File: src/rtl/hazard_unit.sv
// hazard_unit: stall and D-stage forwarding control for the five-stage MIPS core.
//
// Tracks the destination register and remaining result latency (Tnew) of the
// instructions in E, M and W, and compares them against the operand need-times
// (Tuse) of the instruction sitting in D.
//
// Optional feature: define HAZARD_MD_EN to add the mult/div busy counter and
// its stall term. Without it the md_* ports and MD_* parameters are ignored.
//
// Handshake: there is no valid/ready pair here. stall is a combinational
// request to datapath; en_pc and en_fd are its complement, and a stalled cycle
// inserts a bubble into D/E in both datapath and this scoreboard.
module hazard_unit #(
  parameter int MD_MULT_CYC = 5,
  parameter int MD_DIV_CYC  = 10
) (
  input  logic       clk,
  input  logic       rst,
  input  logic [4:0] rs_d,
  input  logic [4:0] rt_d,
  input  logic [1:0] tuse_rs_d,
  input  logic [1:0] tuse_rt_d,
  input  logic [4:0] a3_d,
  input  logic [1:0] tnew_d,
  input  logic       md_start_d,
  input  logic       md_div_d,
  input  logic       md_use_d,
  output logic       stall,
  output logic       en_pc,
  output logic       en_fd,
  output logic [1:0] fwd_rs_d,
  output logic [1:0] fwd_rt_d
);

  localparam logic [1:0] TUSE_NONE = 2'd3;
  localparam logic [1:0] FWD_RF    = 2'd0;
  localparam logic [1:0] FWD_M     = 2'd1;
  localparam logic [1:0] FWD_W     = 2'd2;

  // Scoreboard of in-flight producers
  logic [4:0] a3_e;
  logic [4:0] a3_m;
  logic [4:0] a3_w;
  logic [1:0] tnew_e;
  logic [1:0] tnew_m;

  logic       conflict_rs;
  logic       conflict_rt;
  logic       md_stall;

  // A source operand must wait if a younger producer cannot deliver in time.
  function automatic logic conflict_of(
    input logic [4:0] src,
    input logic [1:0] tuse,
    input logic [4:0] e_a3,
    input logic [1:0] e_tnew,
    input logic [4:0] m_a3,
    input logic [1:0] m_tnew
  );
    logic hit;
    hit = 1'b0;
    if ((src != 5'd0) && (tuse != TUSE_NONE)) begin
      if ((src == e_a3) && (e_tnew > tuse)) hit = 1'b1;
      if ((src == m_a3) && (m_tnew > tuse)) hit = 1'b1;
    end
    return hit;
  endfunction

  // M has priority over W because it holds the younger producer. E is never a
  // source: a Tnew=0 value in E is picked up from M one cycle later.
  function automatic logic [1:0] fwd_of(
    input logic [4:0] src,
    input logic [4:0] m_a3,
    input logic [1:0] m_tnew,
    input logic [4:0] w_a3
  );
    logic [1:0] sel;
    sel = FWD_RF;
    if ((src != 5'd0) && (src == m_a3) && (m_tnew == 2'd0)) sel = FWD_M;
    else if ((src != 5'd0) && (src == w_a3)) sel = FWD_W;
    return sel;
  endfunction

  // Per-operand conflict detection and overall stall/enable generation
  always_comb begin
    conflict_rs = conflict_of(rs_d, tuse_rs_d, a3_e, tnew_e, a3_m, tnew_m);
    conflict_rt = conflict_of(rt_d, tuse_rt_d, a3_e, tnew_e, a3_m, tnew_m);
    stall       = conflict_rs | conflict_rt | md_stall;
    en_pc       = ~stall;
    en_fd       = ~stall;
  end

  // D-stage comparator forwarding selects
  always_comb begin
    fwd_rs_d = fwd_of(rs_d, a3_m, tnew_m, a3_w);
    fwd_rt_d = fwd_of(rt_d, a3_m, tnew_m, a3_w);
  end

  // Scoreboard advance: a stall turns the D->E slot into a bubble
  always_ff @(posedge clk) begin
    if (!rst) begin
      a3_e   <= 5'd0;
      tnew_e <= 2'd0;
      a3_m   <= 5'd0;
      tnew_m <= 2'd0;
      a3_w   <= 5'd0;
    end else begin
      if (stall) begin
        a3_e   <= 5'd0;
        tnew_e <= 2'd0;
      end else begin
        a3_e   <= a3_d;
        tnew_e <= tnew_d;
      end
      a3_m   <= a3_e;
      tnew_m <= (tnew_e == 2'd0) ? 2'd0 : (tnew_e - 2'd1);
      a3_w   <= a3_m;
    end
  end

`ifdef HAZARD_MD_EN
  logic [3:0] md_cnt;
  logic       md_start_e;
  logic       md_div_e;

  // Mult/div in E loads the busy counter; otherwise it counts down to zero
  always_ff @(posedge clk) begin
    if (!rst) begin
      md_cnt     <= 4'd0;
      md_start_e <= 1'b0;
      md_div_e   <= 1'b0;
    end else begin
      if (stall) begin
        md_start_e <= 1'b0;
        md_div_e   <= 1'b0;
      end else begin
        md_start_e <= md_start_d;
        md_div_e   <= md_div_d;
      end
      if (md_start_e) md_cnt <= md_div_e ? 4'(MD_DIV_CYC) : 4'(MD_MULT_CYC);
      else if (md_cnt != 4'd0) md_cnt <= md_cnt - 4'd1;
    end
  end

  // HI/LO users wait while the unit is busy or a start is still in E
  always_comb begin
    md_stall = md_use_d & ((md_cnt != 4'd0) | md_start_e);
  end
`else
  logic unused_md;
  localparam int UNUSED_MD_CYC = MD_MULT_CYC + MD_DIV_CYC;

  // No mult/div unit in this build: no extra stall source
  always_comb begin
    md_stall  = 1'b0;
    unused_md = ^{md_start_d, md_div_d, md_use_d, UNUSED_MD_CYC[0]};
  end
`endif

endmodule

File: config.mk
export PLATFORM = ihp-sg13g2
export DESIGN_NAME = hazard_unit
export DESIGN_NICKNAME = d
export VERILOG_FILES = /design/src/rtl/hazard_unit.sv
export SDC_FILE = /design/constraint.sdc
export NUM_CORES = 1
export LEC_CHECK = 0
export BUFFER_PORTS_ARGS = -buffer_cell sg13g2_buf_4
export CAP_MARGIN = 25
export CORE_AREA = 20 20 86 89
export DETAILED_ROUTE_END_ITERATION = 10
export DIE_AREA = 0 0 106 109
export GPL_ROUTABILITY_DRIVEN = 0
export PLACE_DENSITY = 0.73
export SKIP_LAST_GASP = 1
export SLEW_MARGIN = 5
export SYNTH_ARGS = -nofsm -noshare
export SYNTH_HDL_FRONTEND = slang
export SYNTH_SLANG_ARGS = --single-unit
File: constraint.sdc
create_clock -name clk -period 1.6 [get_ports clk]
set_input_delay 0.08 -clock clk [delete_from_list [all_inputs] [get_ports clk]]
set_output_delay 0.08 -clock clk [all_outputs]
set_load 0.03 [all_outputs]
# Word level (Yosys, flattened, before mapping)
# Cells that the tools add are included.
# totals
register_bits,19
output_inout_bits,7
elab_cells,49
# classes
addsub,1
n_lt_le_gt_ge,4
n_eq_ne,8
muxes,10
bitwise,3
reduce_logical,18
# op_table
cell,n
5-bit == test,6
1-bit logical AND,12
5-bit nonzero test,2
2-bit > comparator,4
2-bit two-way mux,4
1-bit two-way mux,6
2-bit zero test,2
2-bit inequality test (second input constant),2
2-bit OR reduction,2
1-bit inverter,2
2-bit by 1-bit subtractor with 2-bit output (second input constant),1
1-bit OR,1

# Depth between registers and ports, before layout
# Gate-level depths: netlist of the first run.
# logic_depth
depth_word,7
depth_mapped,7
depth_no_buf,5

# Worst setup path after synthesis of the first run
# OpenSTA, ideal clock, no wires.
# synth_timing
path_type,register -> output
from,register a3_m[3]
to,output port en_pc
t_arrival_ns,1.071
required_ns,1.520
path_slack_ns,0.449
stages_incl_launch_ff,8
cell_sequence,dfrbpq_1 -> xnor2_1 -> nand3_1 -> nor3_1 -> nand3_1 -> buf_1 -> and2_1 -> buf_1
# synth_between
elab_chain_len,6
elab_cells_between_ends,10
cone_classes,2 x eq/ne; 4 x mux; 2 x bitwise; 2 x reduce/logical
# synth_rtl
item,line,text
"start, declared",42,logic [4:0] a3_m;
"start signal, assigned",104,a3_m <= 5'd0;
"start signal, assigned",115,a3_m <= a3_e;
5-bit == test,64,if ((src == m_a3) && (m_tnew > tuse)) hit = 1'b1;
1-bit logical AND,64,
1-bit two-way mux,64,
1-bit two-way mux,62,if ((src != 5'd0) && (tuse != TUSE_NONE)) begin
1-bit OR (*),88,stall = conflict_rs | conflict_rt | md_stall;
1-bit inverter (*),-,
"end, declared",29,"output logic en_pc,"
# Mark *: on every way between the ends. The rest lies on a longest branch, timed or not.

# Worst setup path in the final report of the first run
# layout_timing
from,register tnew_m[0]
to,output port en_pc
# layout_between
elab_chain_len,6
elab_cells_between_ends,10
cone_classes,2 x order compare; 4 x mux; 2 x bitwise; 2 x reduce/logical
# layout_rtl
item,line,text
"start, declared",45,logic [1:0] tnew_m;
"start signal, assigned",116,tnew_m <= (tnew_e == 2'd0) ? 2'd0 : (tnew_e - 2'd1);
2-bit > comparator,64,
1-bit logical AND,64,
1-bit two-way mux,64,
1-bit two-way mux,62,
1-bit OR (*),88,
1-bit inverter (*),89,en_pc = ~stall;
# Marked as above.

==> results.md, run 1 <==
* Hold_buf cts at 0
* CP top delay family: compound AO/OA/AOI/OAI gates
* Synthesized flop and latch total at 19
* Req. time, crit path at 1.52 ns
* HPWL Detailed at 3210 um
* Iter 0 DRT Violations at 39
* Crit path launch type: flip-flop
* Setup Buffers After CTS at 0
* Drt pass-1 iters at 4
* CP cell instances: nor2b_1, o21ai_1, nand2_1, a221oi_1, and2_1, buf_4
* Num rows at 17
* Mean Syn Cell Area at 17.5 um2
* Slowest cell on crit path: a221oi_1
* Gr usage total at 0.0496
* Largest net degree at the start of global routing at 9
* Die area at 0.0116 mm2
* Total gr overflow at 0
* Buffers and inverters on the worst path at 1
* TritonCTS buffer count at 5
* Max cap viols at 0
* Peak supply drop at 3700 uV
* Fin. max-slew vios at 0
* Post-route cell area at 0.00266 mm2
* Final worst path period share at 0.872
* Final setup fails at 0
* Register area share after synthesis at 0.450
* Max H-tree Level at 2
* Core area at 0.00423 mm2
* Final WS setup at 0.205 ns
* WS Path Type: reg2out
* Netlist Area Pre-Place at 0.00207 mm2
* Vias/cell at 5.27
* WL/cell at 21.8 um
* Fmax at 717 MHz
* ANT nets after route at 0
* Die Ht at 109 um
* RSZ-0062 raised after global routing: no
* Worst Hold Class: in2reg
* Filler cell count at 206
* Ys Warns at 1
* Worst-path maximum fanout at 7
* P&R area growth vs syn at 28.7%
* Worst-path clk slew at 0.06 ns
* Clk sink count at 19
* CTS tree: done
* # diodes at 0
* Hold Fails Final Rpt at 0
* Worst Setup End Kind: output pin
* Synth unique cells at 24
* Ratio of cells with drive above 1 in the final layout at 0.241
* Slew margin rel. at 0.834
* Placed cell areas at 0.00261 mm2
* Post-route DRC at 0
* Status: finished, final reports clean
* Place WS at 0.218 ns
* Lkg Pwr at 0.115 uW
* Starting Density at 0.489
* Core Util, Final at 0.630
* Slowest Stage Delay on Critical Path at 0.38 ns
* Skew final at 0.00862 ns
* Fin nets at 197
* Slew @ Worst Pin at 0.417 ns
* CTS Buffer Depth at 2
* First-pass GRT wire length at 6160 um
* Placed insts at 164
* Synthesized instance count at 118
* Worst Path Arrival at 1.31 ns
* Clock Tree Root: buf_2
* Initial antenna violation count at 0
* CTS-repair resized insts at 0
* Ports at 33
* Via count of the first global-routing pass at 972
* Final critical-path required period at 1.39 ns
* Setup TNS at 0 ns
* Routed Wire Length at 3710 um
* # port buffers at 29
* Max-fanout violation count at 0
* DR vias at 896
* Layout Cells excl Fill at 170
* Die width at 106 um
* Worst-Skew Late Latency at 0.18 ns
* Well Taps at 0
* PD cells at 356 mW/mm2
kinds of logic (layout without fill, tap and decap cells):
kind of cell | after synthesis | after routing | share of synthesized area
AO/OA/AOI/OAI | 9 | 9 | 0.0456
XOR/XNOR | 30 | 30 | 0.211
flip-flops | 19 | 19 | 0.450
other | 1 | 19 | 0.00351
AND/OR/NAND/NOR | 51 | 51 | 0.264
buffers and inverters | 8 | 42 | 0.0263
cell usage in the layout, fill, tap and decap left out:
cell       n
or4_2      1
nor2b_2    2
and3_1     1
inv_1      4
nand3_1    6
tiehi     19
xnor2_1   17
nor4_1     4
a22oi_1    1
buf_2      5
a21oi_2    1
nor2_1     5
nor4_2     3
buf_4     29
a221oi_1   1
buf_1      4
dfrbpq_1  19
and2_1    12
o21ai_1    4
nand2_1    5
nor3_1     1
and4_1     7
nor2b_1    4
a21oi_1    2
xor2_1    13
metrics by stage:
stage | power, uW | hold slack (ns)
3_5_place_dp | 800 | 0.244
2_1_floorplan | 742 | 0.179
4_1_cts | 955 | 0.0365
5_1_grt | 988 | 0.0167
3_3_place_gp | 796 | 0.243
6_report | 947 | 0.0470
per-layer routing:
layer / wire (um) / up-vias / track usage / share of wire
Metal5: 0 / - / 0 / 0
Metal4: 69 / 0 / 0 / 0.019
Metal3: 1680 / 10 / 0.0761 / 0.45
Metal2: 1960 / 386 / 0.128 / 0.53
Metal1: - / 500 / - / -
worst reg2reg max path, stage by stage, from the launching register on:
cell and delay [ns]:
dfrbpq_1 0.20, nor2b_1 0.09, o21ai_1 0.09, nand2_1 0.06, a221oi_1 0.38, buf_1 0.18
and4_1 0.17
synth_stat cells:
| library cell | count | area share |
|---|---|---|
| a21oi_2 | 1 | 0.0070 |
| inv_1 | 3 | 0.0079 |
| nor4_2 | 3 | 0.032 |
| dfrbpq_1 | 19 | 0.45 |
| xnor2_1 | 17 | 0.12 |
| or4_2 | 1 | 0.0079 |
| and2_1 | 12 | 0.053 |
| a22oi_1 | 1 | 0.0052 |
| nor2b_2 | 2 | 0.012 |
| nor2b_1 | 4 | 0.018 |
| a221oi_1 | 1 | 0.0070 |
| buf_1 | 4 | 0.014 |
| buf_2 | 1 | 0.0044 |
| nor2_1 | 5 | 0.018 |
| and4_1 | 7 | 0.049 |
| xor2_1 | 13 | 0.091 |
| and3_1 | 1 | 0.0061 |
| a21oi_1 | 2 | 0.0088 |
| nand3_1 | 6 | 0.026 |
| o21ai_1 | 4 | 0.018 |
| tiehi | 1 | 0.0035 |
| nand2_1 | 5 | 0.018 |
| nor3_1 | 1 | 0.0044 |
| nor4_1 | 4 | 0.021 |
worst paths after layout:
path	startpoint	end	slack [ns]	depth (start not counted)
max	tnew_m[0]$_SDFF_PP0_	en_pc	0.21	6
min	tnew_d[0]	tnew_e[0]$_SDFF_PP0_	0.05	2
max reg2reg	tnew_m[0]$_SDFF_PP0_	a3_e[0]$_SDFF_PP0_	0.31	6
min reg2reg	tnew_e[0]$_SDFF_PP0_	tnew_m[0]$_SDFF_PP0_	0.30	1
where the power goes:
| group | internal [uW] | switching [uW] |
|---|---|---|
| registers | 659 | 11.5 |
| logic | 66.6 | 52.8 |
| clock network | 63.9 | 93.3 |
sequential cells by signal, summed over array words and instances (netlist names):
| signal | flops |
|---|---|
| a3_e | 5 |
| a3_m | 5 |
| a3_w | 5 |
| tnew_e | 2 |
| tnew_m | 2 |
final cells by class:
| class | count | area [um2] | area share |
|---|---|---|---|
| multi-input combinational | 90 | 1080 | 0.404 |
| inverter | 3 | 16.3 | 0.00613 |
| timing repair buffer | 33 | 450 | 0.169 |
| sequential | 19 | 931 | 0.350 |
| tie | 19 | 138 | 0.0518 |
| clock buffer | 5 | 45.4 | 0.0170 |
| clock inverter | 1 | 5.44 | 0.00204 |
Note: power is estimated with default switching activity, not from simulation.
==> run 2: changes to the inputs <==
--- a/config.mk
+++ b/config.mk
@@ -5,13 +5,13 @@
 export SDC_FILE = /design/constraint.sdc
 export NUM_CORES = 1
 export LEC_CHECK = 0
-export BUFFER_PORTS_ARGS = -buffer_cell sg13g2_buf_4
 export CAP_MARGIN = 25
 export CORE_AREA = 20 20 86 89
 export DETAILED_ROUTE_END_ITERATION = 10
 export DIE_AREA = 0 0 106 109
+export DONT_BUFFER_PORTS = 1
 export GPL_ROUTABILITY_DRIVEN = 0
-export PLACE_DENSITY = 0.73
+export PLACE_DENSITY = 0.74
 export SKIP_LAST_GASP = 1
 export SLEW_MARGIN = 5
 export SYNTH_ARGS = -nofsm -noshare
==> results.md, run 2 (synthesis gave the netlist of run 1 again) <==
* Status: finished, final reports clean
* DR vias at 847 (-5.5%)
* CTS tree: done
* Worst-path clk slew at 0.05 ns (about the same)
* Die area at 0.0116 mm2 (unchanged)
* Largest registers: a3_e x5, a3_m x5, a3_w x5
* PD cells at 386 mW/mm2 (+8.5%)
* CP dominant cell by count: nand3_1
* First-pass GRT wire length at 6060 um (-1.8%)
* Vias/cell at 5.61 (+6.4%)
* Max cap viols at 0 (unchanged)
* Clock Tree Root: buf_2
* Leading cell types in the layout, fill and taps excluded: dfrbpq_1 (19), tiehi (19), xnor2_1 (17)
* P&R area growth vs syn at 15.4%
* Post-route DRC at 0 (unchanged)
* Drt pass-1 iters at 4 (unchanged)
* Hold Fails Final Rpt at 0 (unchanged)
* Slowest cell on crit path: and2_1
* Worst Path Arrival at 1.36 ns (+0.05 ns)
* Core area at 0.00423 mm2 (unchanged)
* Slew margin rel. at 0.879 (+0.0456)
* Metal2 GRT Util at 0.138 (+0.0102)
* Fin. max-slew vios at 0 (unchanged)
* Worst R2R Path Depth at 6 (unchanged)
* WS Path Type: reg2out
* Filler cell count at 231 (+12%)
* Final critical-path required period at 1.44 ns (+0.0454 ns)
* Largest net degree at the start of global routing at 20 (+11)
* Req. time, crit path at 1.52 ns (about the same)
* Hold Path End: tnew_e[0]$_SDFF_PP0_
* # diodes at 0 (unchanged)
* Metal4 Usage GRT at 0 (unchanged)
* WL/cell at 26.3 um (+20%)
* Fmax at 694 MHz (-3.2%)
* RR Startpoint: a3_m[0]$_SDFF_PN0_
* Starting Density at 0.489 (unchanged)
* Via count of the first global-routing pass at 865 (-11%)
* Well Taps at 0 (unchanged)
* HPWL Detailed at 3150 um (-1.8%)
* Ports at 33 (unchanged)
* Crit path launch type: flip-flop
* Worst-path maximum fanout at 5 (-2)
* Final worst path period share at 0.900 (+0.0284)
* Reg2Reg Setup Slack at 0.30 ns (about the same)
* Slowest Stage Delay on Critical Path at 0.26 ns (-0.12 ns)
* Max H-tree Level at 2 (unchanged)
* Core Util, Final at 0.565 (-0.0653)
* Cells on Worst Hold Path at 3 (+1)
* Skew final at 0.00640 ns (-0.00222 ns)
* Die width at 106 um (unchanged)
* R2r endpoint: a3_e[1]$_SDFF_PP0_
* CP top delay family: simple AND/OR/NAND/NOR gates
* Worst Setup End Kind: output pin
* Lkg Pwr at 0.126 uW (+9.5%)
* Worst Hold Class: in2reg
* Slew @ Worst Pin at 0.303 ns (-0.114 ns)
* CTS Buffer Depth at 2 (unchanged)
* ANT nets after route at 0 (unchanged)
* Die Ht at 109 um (unchanged)
* RSZ-0062 raised after global routing: no
* TritonCTS buffer count at 5 (unchanged)
* Buffers and inverters on the worst path at 0 (-1)
* Routed Wire Length at 3970 um (+6.9%)
* Grt Metal3 use at 0.0691 (-0.00704)
* Min-delay src: tuse_rs_d[1]
* Initial antenna violation count at 0 (unchanged)
* Clk sink count at 19 (unchanged)
* Iter 0 DRT Violations at 23 (-41%)
* CP cell instances: xnor2_1, nand3_1, nor3_1, nand3_1, and2_1
* Num rows at 17 (unchanged)
* Final setup fails at 0 (unchanged)
* Setup TNS at 0 ns (unchanged)
* Ratio of cells with drive above 1 in the final layout at 0.0795 (-0.162)
* Fin nets at 178 (-9.6%)
* PnR Total Power at 921 uW (-2.8%)
* Worst-Skew Late Latency at 0.19 ns (about the same)
* GRT busiest layer: Metal2
* Max-fanout violation count at 0 (unchanged)
* # port buffers at 0 (-100%)
* Gr usage total at 0.0499 (+0.000270)
* Total gr overflow at 0 (unchanged)
* Peak supply drop at 2800 uV (-24%)
run 2: changes by cell type in the layout (fill, tap and decap cells not counted):
cell,before,now
buf_1,4,6
dlygate4sd3_1,0,8
buf_4,29,0
run 2: report_power, final:
part	internal (uW)	switching [uW]	total, uW
clock network	64.0	97.0	161
logic	49.5	39.7	89.2
registers	659	11.9	671
total	772	149	921
run 2: how the worst max path moves through the flow:
stage | from | to | cells past startpoint
CTS | a3_m[0]$_SDFF_PN0_ | en_pc | 5
global route | a3_m[0]$_SDFF_PN0_ | en_fd | 5
finish | a3_m[0]$_SDFF_PN0_ | en_fd | 5
detailed placement | a3_m[0]$_SDFF_PN0_ | a3_e[1]$_SDFF_PP0_ | 6
global placement | a3_m[3]$_SDFF_PN0_ | a3_e[2]$_SDFF_PP0_ | 6
floorplan | a3_m[3]$_SDFF_PN0_ | en_pc | 7
run 2: worst min-delay path, stage by stage:
cell and delay (ns):
a21oi_2 0.07, a221oi_1 0.14, and4_1 0.12
run 2: timing repair:
item | CTS | global route
hold buffers | 8 | 0
setup buffers | 0 | 0
gates resized for setup | 0 | 0
endpoints found under the hold margin | 19 | 0
run 2: layout make-up:
| class | count | area, um2 | area share |
|---|---|---|---|
| Tie cell | 19 | 138 | 0.0578 |
| Clock inverter | 1 | 5.44 | 0.00228 |
| Clock buffer | 5 | 45.4 | 0.0190 |
| Sequential cell | 19 | 931 | 0.390 |
| Multi-Input combinational cell | 90 | 1080 | 0.451 |
| Inverter | 3 | 16.3 | 0.00684 |
| Timing Repair Buffer | 14 | 174 | 0.0730 |
run 2: metal layers:
layer / wire length [um] / up-vias / part of all wire
Metal1: - / 463 / -
Metal2: 2210 / 361 / 0.56
Metal5: 6 / - / 0.0015
Metal3: 1670 / 21 / 0.42
Metal4: 91 / 2 / 0.023
run 2: through the flow:
| stage | area, um2 | setup WS [ns] | instances | hold WS (ns) |
|---|---|---|---|---|
| global placement | 2180 | 0.351 | 134 | 0.177 |
| floorplan | 2200 | 0.449 | 136 | 0.179 |
| global route | 2390 | 0.00457 | 151 | 0.263 |
| CTS | 2360 | 0.116 | 148 | 0.243 |
| finish | 2390 | 0.160 | 151 | 0.252 |
| detailed placement | 2180 | 0.307 | 134 | 0.174 |
==> run 3: changes to the inputs <==
--- a/config.mk
+++ b/config.mk
@@ -6,12 +6,15 @@
 export NUM_CORES = 1
 export LEC_CHECK = 0
 export CAP_MARGIN = 25
-export CORE_AREA = 20 20 86 89
+export CELL_PAD_IN_SITES_DETAIL_PLACEMENT = 1
+export CELL_PAD_IN_SITES_GLOBAL_PLACEMENT = 2
+export CORE_AREA = 20 20 85 100
 export DETAILED_ROUTE_END_ITERATION = 10
-export DIE_AREA = 0 0 106 109
+export DIE_AREA = 0 0 105 120
 export DONT_BUFFER_PORTS = 1
 export GPL_ROUTABILITY_DRIVEN = 0
-export PLACE_DENSITY = 0.74
+export GPL_TIMING_DRIVEN = 0
+export PLACE_DENSITY = 0.92
 export SKIP_LAST_GASP = 1
 export SLEW_MARGIN = 5
 export SYNTH_ARGS = -nofsm -noshare
==> results.md, run 3 (synthesis gave the netlist of run 1 again) <==
* Die area at 0.0126 mm2 (+9.1%)
* Ratio of cells with drive above 1 in the final layout at 0.123 (+0.0431)
* First-pass GRT wire length at 6570 um (+8.4%)
* Layout Cells excl Fill at 155 (+2.6%)
* Largest net degree at the start of global routing at 10 (-50%)
* Die width at 105 um (-0.94%)
* DR vias at 860 (+1.5%)
* Cells on Worst Hold Path at 2 (-1)
* RR Startpoint: a3_m[0]$_SDFF_PN0_
* Filler cell count at 332 (+44%)
* Worst-path maximum fanout at 8 (+3)
* # port buffers at 0 (unchanged)
* P&R area growth vs syn at 18.6%
* # diodes at 0 (unchanged)
* PnR Total Power at 983 uW (+6.7%)
* Via count of the first global-routing pass at 931 (+7.6%)
* Hold Fails Final Rpt at 0 (unchanged)
* Max cap viols at 0 (unchanged)
* Fmax at 652 MHz (-6.1%)
* Post-route DRC at 0 (unchanged)
* Final worst path period share at 0.959 (+0.0589)
* Req. time, crit path at 1.52 ns (about the same)
* Routed Wire Length at 4340 um (+9.3%)
* PD cells at 401 mW/mm2 (+3.8%)
* Gr usage total at 0.0502 (+0.000326)
* Skew final at 0.00615 ns (-0.000255 ns)
* Initial antenna violation count at 0 (unchanged)
* Metal4 WL post-DR at 97 um (+6.6%)
* Core area at 0.00490 mm2 (+16%)
* Peak supply drop at 3590 uV (+28%)
* Fin nets at 182 (+2.2%)
* CTS Buffer Depth at 2 (unchanged)
* Drt pass-1 iters at 4 (unchanged)
* TritonCTS buffer count at 5 (unchanged)
* Clock Tree Root: buf_4
* Well Taps at 0 (unchanged)
* Worst Setup End Kind: output pin
* Critical Path Source: a3_m[0]$_SDFF_PN0_
* Vias/cell at 5.55 (-1.1%)
* Lkg Pwr at 0.150 uW (+19%)
* Metal2 Wirelength at 2580 um (+17%)
* Max H-tree Level at 2 (unchanged)
* WS Path Type: reg2out
* CTS tree: done
* Min-delay src: rst
* Worst Hold Class: in2reg
* Routed length on Metal3 at 1670 um (about the same)
* HPWL Detailed at 3520 um (+12%)
* Ports at 33 (unchanged)
* R2r endpoint: a3_e[1]$_SDFF_PP0_
* Worst-Skew Late Latency at 0.19 ns (about the same)
* Worst-path clk slew at 0.04 ns (about the same)
* WL/cell at 28.0 um (+6.5%)
* Final critical-path required period at 1.53 ns (+0.0942 ns)
* Leading cell types in the layout, fill and taps excluded: dfrbpq_1 (19), tiehi (19), xnor2_1 (17)
* Starting Density at 0.422 (-0.0673)
* Clk sink count at 19 (unchanged)
* Placed insts at 139 (+3.7%)
* RSZ-0062 raised after global routing: no
* Setup TNS at 0 ns (unchanged)
* Hold Path End: a3_e[3]$_SDFF_PP0_
* Final setup fails at 0 (unchanged)
* Worst R2R Path Depth at 7 (+1)
* Max-fanout violation count at 0 (unchanged)
* Slew @ Worst Pin at 0.572 ns (+0.269 ns)
* Largest registers: a3_e x5, a3_m x5, a3_w x5
* Status: finished, final reports clean
* Reg2Reg Setup Slack at 0.37 ns (+0.07 ns)
* Crit path launch type: flip-flop
* Worst Path Arrival at 1.45 ns (+0.09 ns)
* Total gr overflow at 0 (unchanged)
* Iter 0 DRT Violations at 28 (+22%)
* Fin. max-slew vios at 0 (unchanged)
* Die Ht at 120 um (+10%)
* Num rows at 20 (+3)
* Slew margin rel. at 0.772 (-0.107)
* ANT nets after route at 0 (unchanged)
## run 3: changes by cell type in the layout (fill, tap and decap cells not counted), sizes merged
cell | before | now
buf | 11 | 16
dlygate4sd3 | 8 | 7
## run 3: power breakdown
part	switching, uW	internal (uW)
clock	101	116
sequential	11.6	662
combinational	42.1	49.6
## run 3: worst max-delay path by stage
stage	end	slack [ns]
after global placement	en_pc	0.19
after CTS	en_pc	0.02
final	en_pc	0.07
after global routing	en_pc	0.002
after detailed placement	en_pc	0.09
after floorplan	en_pc	0.45
## run 3: through the flow
step / utilization / hold slack [ns] / setup slack [ns] / cell area, um2
5_1_grt: 0.501 / 0.0920 / 0.00244 / 2450
6_report: 0.501 / 0.0905 / 0.0656 / 2450
2_1_floorplan: - / 0.179 / 0.449 / 2200
4_1_cts: 0.495 / 0.0744 / 0.0199 / 2420
3_5_place_dp: 0.453 / 0.182 / 0.0863 / 2220
3_3_place_gp: 0.449 / 0.182 / 0.195 / 2200
## run 3: routing by layer
metal,vias to the layer above,global-route usage,part of all wire
Metal1,468,-,-
Metal2,378,0.145,0.59
Metal3,14,0.0647,0.38
Metal4,0,0.00277,0.022
Metal5,-,0,0
## run 3: repair_timing
| item | 4_1_cts | 5_1_grt |
|---|---|---|
| pin swaps | 0 | 4 |
| hold endpoints to repair | 7 | 0 |
| gates cloned | 0 | 0 |
| setup buffers | 0 | 2 |
| resized for setup | 3 | 3 |
| hold buffers | 7 | 0 |
| setup endpoints to repair | 1 | 1 |
## run 3: critical path: stages, from the launching register on
cell and delay (ns):
dfrbpq_1 0.22, xnor2_1 0.11, nand3_1 0.11, nor4_2 0.18, a221oi_1 0.15, buf_2 0.12
buf_2 0.11, and2_2 0.14, buf_2 0.13
## run 3: layout make-up
| type | count | area (um2) | area share |
|---|---|---|---|
| clock buffers | 5 | 72.6 | 0.0296 |
| repair buffers | 13 | 161 | 0.0658 |
| clock inverters | 1 | 5.44 | 0.00222 |
| plain buffers | 5 | 39.9 | 0.0163 |
| tie cells | 19 | 138 | 0.0562 |
| multi-input cells | 90 | 1090 | 0.444 |
| inverters | 3 | 16.3 | 0.00666 |
| flip-flops and latches | 19 | 931 | 0.379 |
